## src/rtl/warp_fetch_scheduler_pkg.sv

```systemverilog
// rtl/warp_fetch_scheduler_pkg.sv - shared GPU constants, warp state encoding and warp transition function
package warp_fetch_scheduler_pkg;

  localparam int GPU_NUM_WARPS = 8;
  localparam int GPU_IF_DEPTH  = 2;

  typedef enum logic [1:0] {
    W_IDLE   = 2'd0,
    W_ACTIVE = 2'd1,
    W_BRWAIT = 2'd2,
    W_DONE   = 2'd3
  } warp_state_e;

  // Exit beats BrPend beats BrResolve beats Start; a pend that arrives with its resolve never waits.
  function automatic warp_state_e warp_next(
    input warp_state_e cur,
    input logic        start,
    input logic        brpend,
    input logic        brres,
    input logic        ex
  );
    warp_state_e nxt;
    nxt = cur;
    case (cur)
      W_IDLE:   if (start) nxt = W_ACTIVE;
      W_ACTIVE: begin
        if (ex)                      nxt = W_DONE;
        else if (brpend && !brres)   nxt = W_BRWAIT;
      end
      W_BRWAIT: begin
        if (ex)                      nxt = W_DONE;
        else if (!brpend && brres)   nxt = W_ACTIVE;
      end
      W_DONE:   if (start) nxt = W_ACTIVE;
      default:  nxt = W_IDLE;
    endcase
    return nxt;
  endfunction

endpackage

```

## src/rtl/warp_fetch_scheduler_if.sv

```systemverilog
// rtl/warp_fetch_scheduler_if.sv - fetch scheduler control/grant bundle
interface warp_fetch_scheduler_if
  import warp_fetch_scheduler_pkg::*;
#(
  parameter int NUM_WARPS = GPU_NUM_WARPS
) ();

  logic [NUM_WARPS-1:0] Start_Warps_IF;
  logic                 Stall_IF;
  logic [NUM_WARPS-1:0] IB_Full_IF;
  logic [NUM_WARPS-1:0] BrPend_ID_IF;
  logic [NUM_WARPS-1:0] BrResolve_SIMT_IF;
  logic [NUM_WARPS-1:0] Exit_ID_IF;
  logic [NUM_WARPS-1:0] Grant_IF0;
  logic [NUM_WARPS-1:0] Grant_IF1;
  logic [NUM_WARPS-1:0] Active_IF;
  logic [NUM_WARPS-1:0] Done_IF;

  modport master (
    output Start_Warps_IF, Stall_IF, IB_Full_IF, BrPend_ID_IF, BrResolve_SIMT_IF, Exit_ID_IF,
    input  Grant_IF0, Grant_IF1, Active_IF, Done_IF
  );

  modport slave (
    input  Start_Warps_IF, Stall_IF, IB_Full_IF, BrPend_ID_IF, BrResolve_SIMT_IF, Exit_ID_IF,
    output Grant_IF0, Grant_IF1, Active_IF, Done_IF
  );

endinterface

```

## src/rtl/warp_fetch_scheduler_rr_pick2.sv

```systemverilog
// rtl/warp_fetch_scheduler_rr_pick2.sv - combinational round-robin picker returning up to two one-hot winners
module rr_pick2 #(
  parameter int N  = 8,
  parameter int PW = 3
) (
  input  logic [N-1:0]  i_elig,
  input  logic [PW-1:0] i_ptr,
  output logic [N-1:0]  o_grant0,
  output logic [N-1:0]  o_grant1
);

  logic [PW:0]   w_sum;
  logic [PW-1:0] w_idx;
  logic          w_found0;
  logic          w_found1;

  always_comb begin
    o_grant0 = '0;
    o_grant1 = '0;
    w_found0 = 1'b0;
    w_found1 = 1'b0;
    w_sum    = '0;
    w_idx    = '0;
    for (int k = 0; k < N; k++) begin
      w_sum = {1'b0, i_ptr} + (PW+1)'(k);
      if (w_sum >= (PW+1)'(N)) w_sum = w_sum - (PW+1)'(N);
      w_idx = w_sum[PW-1:0];
      if (i_elig[w_idx]) begin
        if (!w_found0) begin
          o_grant0[w_idx] = 1'b1;
          w_found0        = 1'b1;
        end else if (!w_found1) begin
          o_grant1[w_idx] = 1'b1;
          w_found1        = 1'b1;
        end
      end
    end
  end

endmodule

```

## src/rtl/warp_fetch_scheduler.sv

```systemverilog
// rtl/warp_fetch_scheduler.sv - per-warp lifecycle FSMs and dual-slot round-robin instruction fetch grants
module warp_fetch_scheduler
  import warp_fetch_scheduler_pkg::*;
#(
  parameter int NUM_WARPS = GPU_NUM_WARPS
) (
  input logic                   clk,
  input logic                   rst_n,
  warp_fetch_scheduler_if.slave bus
);

  localparam int PW = (NUM_WARPS > 1) ? $clog2(NUM_WARPS) : 1;

  warp_state_e          r_state     [NUM_WARPS];
  warp_state_e          w_state_nxt [NUM_WARPS];
  logic [NUM_WARPS-1:0] r_inflight  [GPU_IF_DEPTH];
  logic [NUM_WARPS-1:0] r_grant0;
  logic [NUM_WARPS-1:0] r_grant1;
  logic [PW-1:0]        r_rr_ptr;

  logic [NUM_WARPS-1:0] w_busy, w_elig, w_keep, w_active, w_done;
  logic [NUM_WARPS-1:0] w_pick0, w_pick1, w_hold0, w_hold1;
  logic [PW-1:0]        w_last, w_ptr_nxt;
  logic                 w_any;

  always_comb begin
    w_busy   = '0;
    w_elig   = '0;
    w_keep   = '0;
    w_active = '0;
    w_done   = '0;
    for (int d = 0; d < GPU_IF_DEPTH; d++) w_busy = w_busy | r_inflight[d];
    for (int i = 0; i < NUM_WARPS; i++) begin
      w_state_nxt[i] = warp_next(r_state[i], bus.Start_Warps_IF[i], bus.BrPend_ID_IF[i],
                                 bus.BrResolve_SIMT_IF[i], bus.Exit_ID_IF[i]);
      w_elig[i]   = (r_state[i] == W_ACTIVE) && !bus.IB_Full_IF[i] && !w_busy[i];
      w_keep[i]   = (w_state_nxt[i] == W_ACTIVE);
      w_active[i] = (r_state[i] == W_ACTIVE) || (r_state[i] == W_BRWAIT);
      w_done[i]   = (r_state[i] == W_DONE);
    end
  end

  rr_pick2 #(
    .N  (NUM_WARPS),
    .PW (PW)
  ) u_pick (
    .i_elig   (w_elig),
    .i_ptr    (r_rr_ptr),
    .o_grant0 (w_pick0),
    .o_grant1 (w_pick1)
  );

  // Held grants drop warps leaving ACTIVE; slot 1 promotes so slot 0 is never empty alone.
  always_comb begin
    w_hold0 = r_grant0 & w_keep;
    w_hold1 = r_grant1 & w_keep;
    if (w_hold0 == '0) begin
      w_hold0 = w_hold1;
      w_hold1 = '0;
    end
  end

  always_comb begin
    w_last = r_rr_ptr;
    w_any  = 1'b0;
    for (int i = 0; i < NUM_WARPS; i++) begin
      if (w_pick0[i]) begin
        w_last = PW'(i);
        w_any  = 1'b1;
      end
    end
    for (int i = 0; i < NUM_WARPS; i++) begin
      if (w_pick1[i]) w_last = PW'(i);
    end
    if (!w_any)                               w_ptr_nxt = r_rr_ptr;
    else if (w_last == PW'(NUM_WARPS - 1))    w_ptr_nxt = '0;
    else                                      w_ptr_nxt = w_last + PW'(1);
  end

  always_ff @(posedge clk or negedge rst_n) begin
    if (!rst_n) begin
      for (int i = 0; i < NUM_WARPS; i++) r_state[i] <= W_IDLE;
      for (int d = 0; d < GPU_IF_DEPTH; d++) r_inflight[d] <= '0;
      r_grant0 <= '0;
      r_grant1 <= '0;
      r_rr_ptr <= '0;
    end else begin
      for (int i = 0; i < NUM_WARPS; i++) r_state[i] <= w_state_nxt[i];
      if (bus.Stall_IF) begin
        r_grant0 <= w_hold0;
        r_grant1 <= w_hold1;
      end else begin
        r_grant0      <= w_pick0;
        r_grant1      <= w_pick1;
        r_rr_ptr      <= w_ptr_nxt;
        r_inflight[0] <= w_pick0 | w_pick1;
        for (int d = 1; d < GPU_IF_DEPTH; d++) r_inflight[d] <= r_inflight[d-1];
      end
    end
  end

  assign bus.Grant_IF0 = r_grant0;
  assign bus.Grant_IF1 = r_grant1;
  assign bus.Active_IF = w_active;
  assign bus.Done_IF   = w_done;

endmodule
```

## src/flat_wrapper.sv

```systemverilog
// flat-port wrapper written by rule: the top's interface ports become plain ports
module warp_fetch_scheduler_flat import warp_fetch_scheduler_pkg::*;
#(
  parameter int NUM_WARPS = GPU_NUM_WARPS
)
  (clk, rst_n, bus_Start_Warps_IF, bus_Stall_IF, bus_IB_Full_IF, bus_BrPend_ID_IF, bus_BrResolve_SIMT_IF, bus_Exit_ID_IF, bus_Grant_IF0, bus_Grant_IF1, bus_Active_IF, bus_Done_IF);
  warp_fetch_scheduler_if #(.NUM_WARPS(NUM_WARPS)) bus_i ();
  input logic clk;
  input logic rst_n;
  input wire logic [$bits(bus_i.Start_Warps_IF)-1:0] bus_Start_Warps_IF;
  input wire logic [$bits(bus_i.Stall_IF)-1:0] bus_Stall_IF;
  input wire logic [$bits(bus_i.IB_Full_IF)-1:0] bus_IB_Full_IF;
  input wire logic [$bits(bus_i.BrPend_ID_IF)-1:0] bus_BrPend_ID_IF;
  input wire logic [$bits(bus_i.BrResolve_SIMT_IF)-1:0] bus_BrResolve_SIMT_IF;
  input wire logic [$bits(bus_i.Exit_ID_IF)-1:0] bus_Exit_ID_IF;
  output wire logic [$bits(bus_i.Grant_IF0)-1:0] bus_Grant_IF0;
  output wire logic [$bits(bus_i.Grant_IF1)-1:0] bus_Grant_IF1;
  output wire logic [$bits(bus_i.Active_IF)-1:0] bus_Active_IF;
  output wire logic [$bits(bus_i.Done_IF)-1:0] bus_Done_IF;
  assign bus_i.Start_Warps_IF = bus_Start_Warps_IF;
  assign bus_i.Stall_IF = bus_Stall_IF;
  assign bus_i.IB_Full_IF = bus_IB_Full_IF;
  assign bus_i.BrPend_ID_IF = bus_BrPend_ID_IF;
  assign bus_i.BrResolve_SIMT_IF = bus_BrResolve_SIMT_IF;
  assign bus_i.Exit_ID_IF = bus_Exit_ID_IF;
  assign bus_Grant_IF0 = bus_i.Grant_IF0;
  assign bus_Grant_IF1 = bus_i.Grant_IF1;
  assign bus_Active_IF = bus_i.Active_IF;
  assign bus_Done_IF = bus_i.Done_IF;
  warp_fetch_scheduler #(.NUM_WARPS(NUM_WARPS)) u_core (.clk(clk), .rst_n(rst_n), .bus(bus_i));
endmodule
```

## config.mk

```make
export PLATFORM = asap7
export DESIGN_NAME = warp_fetch_scheduler_flat
export DESIGN_NICKNAME = d
export VERILOG_FILES = /design/src/rtl/warp_fetch_scheduler_pkg.sv /design/src/rtl/warp_fetch_scheduler_if.sv /design/src/rtl/warp_fetch_scheduler_rr_pick2.sv /design/src/rtl/warp_fetch_scheduler.sv /design/src/flat_wrapper.sv
export SDC_FILE = /design/constraint.sdc
export NUM_CORES = 1
export LEC_CHECK = 0
export BUFFER_PORTS_ARGS = -buffer_cell BUFx2_ASAP7_75t_R
export CAP_MARGIN = 20
export CELL_PAD_IN_SITES_DETAIL_PLACEMENT = 0
export CELL_PAD_IN_SITES_GLOBAL_PLACEMENT = 1
export CORE_MARGIN = 1.2
export CORE_UTILIZATION = 40
export CORNER = BC
export CTS_CLUSTER_SIZE = 14
export DETAILED_ROUTE_END_ITERATION = 7
export HOLD_SLACK_MARGIN = 3.0
export PLACE_DENSITY_LB_ADDON = 0.1
export RECOVER_POWER = 25
export SLEW_MARGIN = 20
export SYNTH_ARGS = -nofsm -noshare
export SYNTH_HDL_FRONTEND = slang
export SYNTH_SLANG_ARGS = --single-unit
export TNS_END_PERCENT = 20
```

## constraint.sdc

```tcl
# times in ps, capacitances in fF
create_clock -name clk -period 1230 [get_ports clk]
set_input_delay 246 -clock clk [delete_from_list [all_inputs] [get_ports clk]]
set_output_delay 246 -clock clk [all_outputs]
set_load 1 [all_outputs]
```

==> results of run 1 <==
[stage by stage]
step,hold slack (ps),total power [mW]
finish,41.97,0.9162
global route,43.80,0.9467
CTS,42.28,0.9085
detailed placement,42.22,0.8671
global placement,42.30,0.8656
floorplan,40.64,0.8058
[final cells by class]
type	instances	area [sq um]	area share (%)
inverter	80	3.616	3.787
tap	108	3.149	3.298
timing repair buffer	76	5.570	5.833
tie	51	2.231	2.336
clock inverter	1	0.07290	0.07635
clock buffer	7	0.9185	0.9620
multi-input combinational	526	60.59	63.46
sequential	51	19.33	20.25
[registers in the layout (all words and copies together), names as in the netlist]
register	count
u_core.r_rr_ptr	3
u_core.bus.Grant_IF1	8
u_core.r_state	16
u_core.r_inflight	16
u_core.bus.Grant_IF0	8
[synth_stat cells (all sizes together) (9+ instances only)]
cell type | number | share of area [%]
DFFASRHQN | 51 | 22
INV | 80 | 4.1
AOI21 | 13 | 1.7
AO22 | 9 | 1.3
OR3 | 30 | 3.1
OAI21 | 12 | 1.6
OA21 | 46 | 5.3
AO32 | 22 | 2.9
BUF | 51 | 5.8
AND2 | 58 | 5.9
AND3 | 47 | 4.7
NOR2 | 19 | 1.9
AO21 | 38 | 3.8
AOI211 | 16 | 3.2
OR4 | 15 | 1.8
OA211 | 20 | 2.6
NAND2 | 37 | 3.7
AOI221 | 11 | 2.5
AO221 | 36 | 6.0
AND4 | 27 | 3.2
OR2 | 12 | 1.3
[where the power goes]
group | internal (mW) | switching, mW | leakage (nW) | total (mW)
sequential | 0.0931 | 0.0332 | 5.94 | 0.126
clock | 0.0194 | 0.0207 | 0.810 | 0.0401
combinational | 0.341 | 0.409 | 48.0 | 0.750
total | 0.453 | 0.463 | 54.7 | 0.916
[routing by layer]
layer / part of all wire [%] / GRT usage (%)
M7: 0 / 0
M6: 0 / 0
M2: 38 / 22.92
M3: 50 / 19.95
M5: 2.2 / 1.372
M4: 9.7 / 1.947
[cell families after synthesis]
group	after synthesis
AND/OR/NAND/NOR	264
AO/OA/AOI/OAI	250
buffers and inverters	131
flip-flops	51
XOR/XNOR	11
adder cells (fa/ha/maj)	1
other	1
[path summary, 6_finish.rpt]
path / slack (ps) / depth (start not counted) / end
min: 42 / 1 / u_core.r_inflight[11]$_DFFE_PN0N_
max: 597 / 15 / u_core.r_rr_ptr[0]$_DFFE_PN0P_
max reg2reg: 606 / 15 / u_core.r_rr_ptr[0]$_DFFE_PN0P_
min reg2reg: 42 / 1 / u_core.r_inflight[11]$_DFFE_PN0N_
max in group asynchronous: 956 / 1 / u_core.r_inflight[10]$_DFFE_PN0N_
min in group asynchronous: 221 / 1 / u_core.r_state[4]$_DFF_PN0_
[worst max-delay path, delay by kind of cell]
kind | cells | cell delay [ps]
buffers and inverters | 3 | 30
AND/OR/NAND/NOR | 7 | 233
AO/OA/AOI/OAI | 5 | 148
==> impl_metrics.csv, run 1 <==
group,metric,value,unit
outcome,result_of_the_run,"finished clean",
layout,final_design_area_no_fill,95.48,sq um
routing,m3WireLength,1230,um
grt,grt_use_total,9.573,%
sta,setup_repair_after_global_routing_missed_its_margin,"false",
clock_network,cts-hold-fix-buffers,0,
layout,fin_nets,834,
placed_design,placedCellCount,892,
routing,route.final.wire_length,2463,um
yosys,ys_async_sr_fraction,100.0,%
yosys,synth_compound_area_share,36.83,%
clock_network,clk_pin_slew,21,ps
sta,final-max-slew-violation-count,0,
yosys,postSynthCellCount,709,
clock_network,ctsHtreeMaxLevel,2,
critical_path,timing_worst_setup_path_type,"input port to register",
critical_path,critical_path.startpoint_type,"input port",
floorplanning,total_die_area,299.0,sq um
yosys,synth-main-ff-cell,"DFFASRHQNx1",
critical_path,timing.critical_path.to_type,"register",
critical_path,worstSetupStartpoint,"bus_IB_Full_IF[4]",
grt,grt_first_pass_wirelength,3730,um
grt,grt_start_max_net_pins,52,
yosys,synth_simple_gate_area_share,29.32,%
sta,timing.clock.skew,3.676,ps
critical_path,beginning_of_the_worst_register_to_register_path,"u_core.r_rr_ptr[0]$_DFFE_PN0P_",
layout,most-common-layout-cells,"74 x INVx1, 74 x BUFx2, 56 x AND2x2",
pwr,cellPowerDensity,9595,mW/mm^2
critical_path,critical_path.cell_chain,"BUFx2 -> INVx1 -> AND5x2 -> AOI221x1 -> OR4x1 -> OA211x2 -> AND4x2 -> AO32x1 -> OR3x2 -> OR4x1 -> OR4x1 -> NAND2x2 -> INVx2 -> OA211x2 -> AO21x2",
routing,route.detailed.drc,0,
sta,worst_slew_pin_slew,211.6,ps
yosys,post_synth_instance_area,88.72,sq um
floorplanning,chipWidth,17.29,um
sta,timing.slew.headroom,33.89,%
yosys,ys_seq_elements,51,
clock_network,clockRootBuffer,"BUFx4",
sta,final_hold_viol_count,0,
clock_network,postCtsResizedCells,0,
critical_path,critPathMaxFanout,12,
floorplanning,design.portCount,75,
yosys,post_synth_xor_area_fraction,2.005,%
clock_network,clk-insertion-delay-late,45,ps
layout,final_cell_count_no_fill,900,
placed_design,post_dp_cell_area,94.49,sq um
routing,routed_wire_length_per_instance,2.737,um
layout,num-fill-cells,1178,
sta,final_worst_setup_slack,597.0,ps
critical_path,crit_required,1271,ps
worst_hold_path,min_path_type,"register to register",
yosys,main_combinational_cell_family_by_area_after_synthesis,"compound AO/OA/AOI/OAI gates",
placed_design,portBuffers,74,
routing,antenna_left,0,
layout,final_core_util,44.10,%
pwr,leakage,54.71,nW
placed_design,place_worst_setup_slack,557.4,ps
clock_network,tritoncts,"built",
floorplanning,floorplan.initialDensity,40.98,%
placed_design,gp_routability_congestion,0.6454,
layout,drive_gt1_share,36.74,%
floorplanning,rows,54,
job,cap_viol_max_count,0,
grt,gr-total-overflow,0,
layout,insertedDiodeCount,0,
clock_network,postCtsSetupRepairBufs,0,
sta,setup-tns-final,0,ps
grt,grt_pass1_vias,6810,
clock_network,ctsLongestPathBuffers,2,
sta,setup_viol,0,
sta,fmax,1580,MHz
floorplanning,design.core.area,216.5,sq um
yosys,ys_seq_area_share,21.79,%
critical_path,crit_path_max_incr_delay,53,ps
sta,period_minus_slack,633.0,ps
critical_path,timing.critical_path.slowest_stage_cell,"OA211x2",
sta,post-route-period-util,51.46,%
yosys,yosys_warnings,1,
yosys,post_synth_num_cell_types,56,
placed_design,place_hpwl,1858,um
routing,vias,7724,
yosys,yosys.area_share.adder,0.1479,%
yosys,synth.avg_cell_area,0.1251,sq um
pwr,irDropWorstVdd,2.671,mV
layout,syn_to_final_growth,7.626,%
routing,firstDrtPassIters,4,
floorplanning,chipHeight,17.29,um
critical_path,cp_common_cell,"OR4x1",
worst_hold_path,worstHoldStart,"u_core.r_inflight[11]$_DFFE_PN0N_",
clock_network,cts_buffer_count,5,
routing,routed_length_on_m2,938,um
routing,vias_per_cell,8.582,
routing,dr.first_iter.drc_count,253,
routing,wl_m4,239,um
critical_path,cp.arrival,674,ps
clock_network,cts_sinks,51,
Note: power is estimated with default switching activity, not from simulation.
==> inputs of run 2 (changes only) <==
==> constraint.sdc (replaced) <==
# times in ps, capacitances in fF
create_clock -name clk -period 640 [get_ports clk]
set_input_delay 128 -clock clk [delete_from_list [all_inputs] [get_ports clk]]
set_output_delay 128 -clock clk [all_outputs]
set_load 1 [all_outputs]
==> run 2 against run 1 <==
Final cell count grew 0.44%. Combinational power grew 93%. Die area is the same. Via count grew 0.56%. Critical path depth is the same. Critical endpoint unchanged.
==> impl_metrics.csv, run 2 (synthesized netlist as in run 1, its figures left out) <==
group,metric,value,unit
sta,timing.clock.skew,3.201,ps
layout,final_core_util,44.26,%
critical_path,cp.arrival,567,ps
placed_design,portBuffers,74,
routing,m3WireLength,1233,um
sta,setup_repair_after_global_routing_missed_its_margin,"false",
pwr,irDropWorstVdd,5.142,mV
floorplanning,design.core.area,216.5,sq um
clock_network,ctsLongestPathBuffers,2,
sta,period_minus_slack,523.7,ps
clock_network,clk-insertion-delay-late,44,ps
routing,dr.first_iter.drc_count,253,
grt,grt_start_max_net_pins,52,
clock_network,postCtsResizedCells,0,
pwr,leakage,55.00,nW
critical_path,critical_path.startpoint_type,"register",
pwr,p_int,0.8738,mW
grt,grt_use_total,9.537,%
worst_hold_path,min_delay_path_depth,1,
clock_network,tritoncts,"built",
routing,route.final.wire_length,2474,um
layout,multi_input_area,60.59,sq um
placed_design,place_hpwl,1888,um
routing,firstDrtPassIters,4,
pwr,seqPwrFrac,13.6,%
clock_network,postCtsSetupRepairBufs,0,
floorplanning,rows,54,
layout,syn_to_final_growth,8.020,%
sta,final-max-slew-violation-count,0,
floorplanning,floorplan.initialDensity,40.98,%
critical_path,crit_required,683,ps
grt,gr-total-overflow,0,
layout,final_design_area_no_fill,95.83,sq um
routing,routed_wire_length_per_instance,2.737,um
clock_network,cts_buffer_count,5,
sta,setup-tns-final,0,ps
critical_path,timing.critical_path.to_type,"register",
layout,final_cell_count_no_fill,904,
routing,wl_m4,227,um
critical_path,timing_worst_setup_path_type,"register to register",
sta,fmax,1909,MHz
clock_network,ctsHtreeMaxLevel,2,
layout,most-common-layout-cells,"74 x INVx1, 74 x BUFx2, 56 x AND2x2",
pwr,p_switching,0.8923,mW
routing,antenna_left,0,
floorplanning,chipWidth,17.29,um
routing,vias_per_cell,8.592,
layout,leading_registers_by_flop_count,"u_core.r_inflight x16, u_core.r_state x16",
routing,route.detailed.drc,0,
sta,timing.slew.headroom,40.09,%
routing,vias,7767,
pwr,power.share.clock,4.3,%
sta,worst_slew_pin_slew,191.7,ps
critical_path,r2r.worst_path.cells,15,
job,cap_viol_max_count,0,
grt,grt_first_pass_wirelength,3723,um
critical_path,critPathMaxFanout,34,
clock_network,cts_sinks,51,
worst_hold_path,min_path_type,"register to register",
grt,grt_pass1_vias,6914,
routing,routed_length_on_m2,947,um
pwr,power_frac_comb,82.1,%
placed_design,gp_routability_congestion,0.5975,
layout,area.sequential,19.33,sq um
placed_design,placedCellCount,896,
clock_network,cts-hold-fix-buffers,0,
layout,insertedDiodeCount,0,
layout,num-fill-cells,1160,
clock_network,clk_pin_slew,22,ps
floorplanning,total_die_area,299.0,sq um
sta,final_hold_viol_count,0,
clock_network,clockRootBuffer,"BUFx4",
floorplanning,design.portCount,75,
placed_design,post_dp_cell_area,94.84,sq um
floorplanning,chipHeight,17.29,um
sta,setup_viol,0,
pwr,cellPowerDensity,18430,mW/mm^2
outcome,result_of_the_run,"finished clean",
layout,fin_nets,838,
layout,drive_gt1_share,37.06,%
sta,post-route-period-util,81.83,%
pwr,switching_share,50.52,%
## run 2: cell types whose count changed in the layout (fill, tap and decap cells not counted)
cell / change
BUFx3: +4
## run 2: power groups by stage
stage / clock (mW) / sequential [mW] / combinational, mW
floorplan: 0 / 0.218 / 1.33
global placement: 0 / 0.243 / 1.43
detailed placement: 0 / 0.245 / 1.43
CTS: 0.0774 / 0.241 / 1.43
global route: 0.0812 / 0.245 / 1.50
finish: 0.0761 / 0.241 / 1.45
## run 2: metal layers
layer / track usage [%] / vias to the layer above / part of all wire, %
M7: 0 / - / 0
M4: 2.180 / 84 / 9.2
M5: 1.506 / 0 / 2.7
M6: 0 / 0 / 0
M3: 20.20 / 576 / 50
M2: 22.09 / 4328 / 38
M1: - / 2779 / -
## run 2: path summary, 6_finish.rpt
check / startpoint / end / slack (ps)
max in group asynchronous: rst_n / u_core.r_state[11]$_DFF_PN0_ / 487
min in group asynchronous: rst_n / u_core.r_state[5]$_DFF_PN0_ / 104
hold reg to reg: u_core.r_inflight[15]$_DFFE_PN0N_ / u_core.r_inflight[7]$_DFFE_PN0N_ / 42
setup / recovery: u_core.r_rr_ptr[0]$_DFFE_PN0P_ / u_core.r_rr_ptr[0]$_DFFE_PN0P_ / 116
hold / removal: u_core.r_inflight[15]$_DFFE_PN0N_ / u_core.r_inflight[7]$_DFFE_PN0N_ / 42
setup reg to reg: u_core.r_rr_ptr[0]$_DFFE_PN0P_ / u_core.r_rr_ptr[0]$_DFFE_PN0P_ / 116
## run 2: metrics by stage
stage / power, mW / worst slack (ps) / hold slack, ps
after detailed placement: 1.671 / 92.40 / 43.18
after global placement: 1.669 / 95.12 / 42.47
after floorplan: 1.549 / 157.3 / 40.64
final: 1.766 / 116.3 / 42.33
after CTS: 1.751 / 122.2 / 42.33
after global routing: 1.822 / 101.9 / 43.63
## run 2: worst max-delay path: stages, from the launching register on
cell and delay [ps]:
DFFASRHQNx1 83, INVx1 22, BUFx3 38, AND3x1 48, AOI211x1 21, OR4x1 38, OA211x2 42, AND3x2 27
AO32x1 25, OR4x1 31, OR4x1 29, OR4x1 33, NAND2x2 16, INVx2 13, OA211x2 28, AO21x2 18
## run 2: layout make-up
| type | count | share of cell area [%] |
|---|---|---|
| Multi-Input combinational cell | 526 | 63.23 |
| Sequential cell | 51 | 20.17 |
| Timing Repair Buffer | 80 | 6.177 |
| Inverter | 80 | 3.773 |
| Tap cell | 108 | 3.286 |
| Tie cell | 51 | 2.328 |
| Clock buffer | 7 | 0.9585 |
| Clock inverter | 1 | 0.07607 |
==> inputs of run 3 (changes only) <==
==> constraint.sdc (replaced) <==
# times in ps, capacitances in fF
create_clock -name clk -period 514 [get_ports clk]
set_input_delay 102.8 -clock clk [delete_from_list [all_inputs] [get_ports clk]]
set_output_delay 102.8 -clock clk [all_outputs]
set_load 1 [all_outputs]
==> run 3 against run 2 <==
Design area increased by 0.61%. Fmax up 11%. Sequential power rose by 23%. Global-route usage about the same. Clock skew up 0.11 ps. First-iteration DRC count fell by 36%. Non-clock buffer count up 6. Largest cell class unchanged.
==> impl_metrics.csv, run 3 (synthesized netlist as in run 1, its figures left out) <==
group,metric,value,unit
floorplanning,design.core.area,216.5,sq um
pwr,power.share.clock,4.1,%
clock_network,cts_sinks,51,
routing,dr.first_iter.drc_count,163,
layout,insertedDiodeCount,0,
sta,timing.clock.skew,3.315,ps
sta,post-route-period-util,92.02,%
sta,setup_viol,0,
pwr,p_switching,1.107,mW
floorplanning,chipWidth,17.29,um
layout,final_cell_count_no_fill,910,
critical_path,cp_top_family,"simple AND/OR/NAND/NOR gates",
sta,fmax,2114,MHz
sta,worst_slew_pin_slew,184.2,ps
pwr,seqPwrFrac,13.5,%
layout,syn_to_final_growth,8.677,%
job,cap_viol_max_count,0,
placed_design,portBuffers,74,
routing,vias_per_cell,8.463,
floorplanning,chipHeight,17.29,um
critical_path,critical_path.cell_chain,"BUFx6f -> INVx1 -> BUFx3 -> AOI221x1 -> OR4x1 -> OA211x2 -> AND4x2 -> AO32x1 -> OR3x2 -> OR4x1 -> OR4x1 -> NAND2x2 -> INVx2 -> OA211x2 -> AO21x2",
critical_path,cp.arrival,516,ps
pwr,switching_share,50.21,%
pwr,p_int,1.098,mW
grt,grt_use_total,9.509,%
critical_path,timing.critical_path.to_type,"register",
critical_path,timing.critical_path.slowest_stage_cell,"DFFASRHQNx1",
placed_design,placedCellCount,902,
sta,final_hold_viol_count,0,
floorplanning,design.portCount,75,
critical_path,critical_path.startpoint_type,"register",
grt,grt_pass1_vias,6868,
routing,vias,7701,
routing,route.final.wire_length,2450,um
floorplanning,floorplan.initialDensity,40.98,%
layout,most-common-layout-cells,"75 x BUFx2, 74 x INVx1, 56 x AND2x2",
routing,firstDrtPassIters,4,
worst_hold_path,min_path_type,"register to register",
clock_network,ctsHtreeMaxLevel,2,
clock_network,postCtsResizedCells,0,
clock_network,postCtsSetupRepairBufs,0,
layout,fin_nets,844,
placed_design,place_hpwl,1890,um
critical_path,crit_path_max_incr_delay,44,ps
pwr,cellPowerDensity,22870,mW/mm^2
clock_network,clockRootBuffer,"BUFx4",
grt,grt_start_max_net_pins,52,
sta,timing.slew.headroom,42.45,%
clock_network,cts-hold-fix-buffers,0,
clock_network,cts_buffer_count,5,
grt,gr-total-overflow,0,
clock_network,ctsLongestPathBuffers,2,
layout,num-fill-cells,1184,
critical_path,critPathMaxFanout,31,
pwr,irDropWorstVdd,6.838,mV
grt,grt_first_pass_wirelength,3693,um
outcome,result_of_the_run,"finished clean",
clock_network,clk_pin_slew,21,ps
clock_network,clk-insertion-delay-late,44,ps
layout,layout.cells.most_common,"BUFx2",
floorplanning,total_die_area,299.0,sq um
floorplanning,rows,54,
sta,final-max-slew-violation-count,0,
critical_path,wp_buf_inv,4,
critical_path,cp_common_cell,"OR4x1",
sta,setup_repair_after_global_routing_missed_its_margin,"false",
clock_network,tritoncts,"built",
routing,route.detailed.drc,0,
placed_design,gp_routability_congestion,0.6286,
sta,period_minus_slack,473.0,ps
routing,routed_wire_length_per_instance,2.692,um
sta,setup-tns-final,0,ps
pwr,leakage,55.55,nW
critical_path,timing_worst_setup_path_type,"register to register",
layout,drive_gt1_share,37.53,%
layout,leading_registers_by_flop_count,"u_core.r_inflight x16, u_core.r_state x16",
routing,antenna_left,0,
critical_path,crit_required,557,ps
pwr,power_frac_comb,82.4,%
[run 3: cell types whose count changed in the layout (fill, tap and decap cells not counted), sizes merged]
cell	previous run	this run
BUF	87	94
INV	81	80
[run 3: metal layers]
metal	global-route usage (%)	wire length, um	vias to the layer above
M7	0	0	-
M6	0	0	0
M5	1.560	68	0
M4	2.297	269	83
M3	20.06	1213	630
M2	21.96	898	4197
M1	-	-	2791
[run 3: path summary, 6_finish.rpt]
check | startpoint | end | slack [ps] | cells after the start
max | u_core.r_rr_ptr[0]$_DFFE_PN0P_ | u_core.r_rr_ptr[0]$_DFFE_PN0P_ | 41 | 15
min | u_core.r_inflight[12]$_DFFE_PN0N_ | u_core.r_inflight[4]$_DFFE_PN0N_ | 42 | 1
max reg2reg | u_core.r_rr_ptr[0]$_DFFE_PN0P_ | u_core.r_rr_ptr[0]$_DFFE_PN0P_ | 41 | 15
min reg2reg | u_core.r_inflight[12]$_DFFE_PN0N_ | u_core.r_inflight[4]$_DFFE_PN0N_ | 42 | 1
max in group asynchronous | rst_n | u_core.r_inflight[12]$_DFFE_PN0N_ | 387 | 1
min in group asynchronous | rst_n | u_core.r_state[4]$_DFF_PN0_ | 85 | 1
[run 3: area by class of cell]
type / instances / area (sq um) / share of cell area [%]
multi-input combinational: 526 / 60.59 / 62.85
sequential: 51 / 19.33 / 20.05
timing repair buffer: 86 / 6.561 / 6.805
inverter: 80 / 3.616 / 3.750
tap: 108 / 3.149 / 3.266
tie: 51 / 2.231 / 2.314
clock buffer: 8 / 0.9331 / 0.9678
[run 3: per-stage QoR]
stage / utilization, % / setup WS, ps / cell area [sq um] / power [mW] / hold WS [ps]
after floorplan: - / 56.48 / 90.91 / 1.928 / 40.64
after global placement: 44.10 / 21.69 / 95.48 / 2.094 / 42.01
after detailed placement: 44.10 / 19.78 / 95.48 / 2.096 / 43.57
after CTS: 44.53 / 48.86 / 96.42 / 2.189 / 43.17
after global routing: 44.53 / 33.19 / 96.42 / 2.279 / 43.68
final: 44.53 / 41.04 / 96.42 / 2.205 / 42.35
[run 3: power groups by stage]
stage               sequential (mW)  clock [mW]  combinational [mW]
floorplan                     0.272           0                1.66
global placement              0.301           0                1.79
detailed placement            0.303           0                1.79
CTS                           0.298      0.0916                1.80
global route                  0.303      0.0953                1.88
finish                        0.297      0.0909                1.82
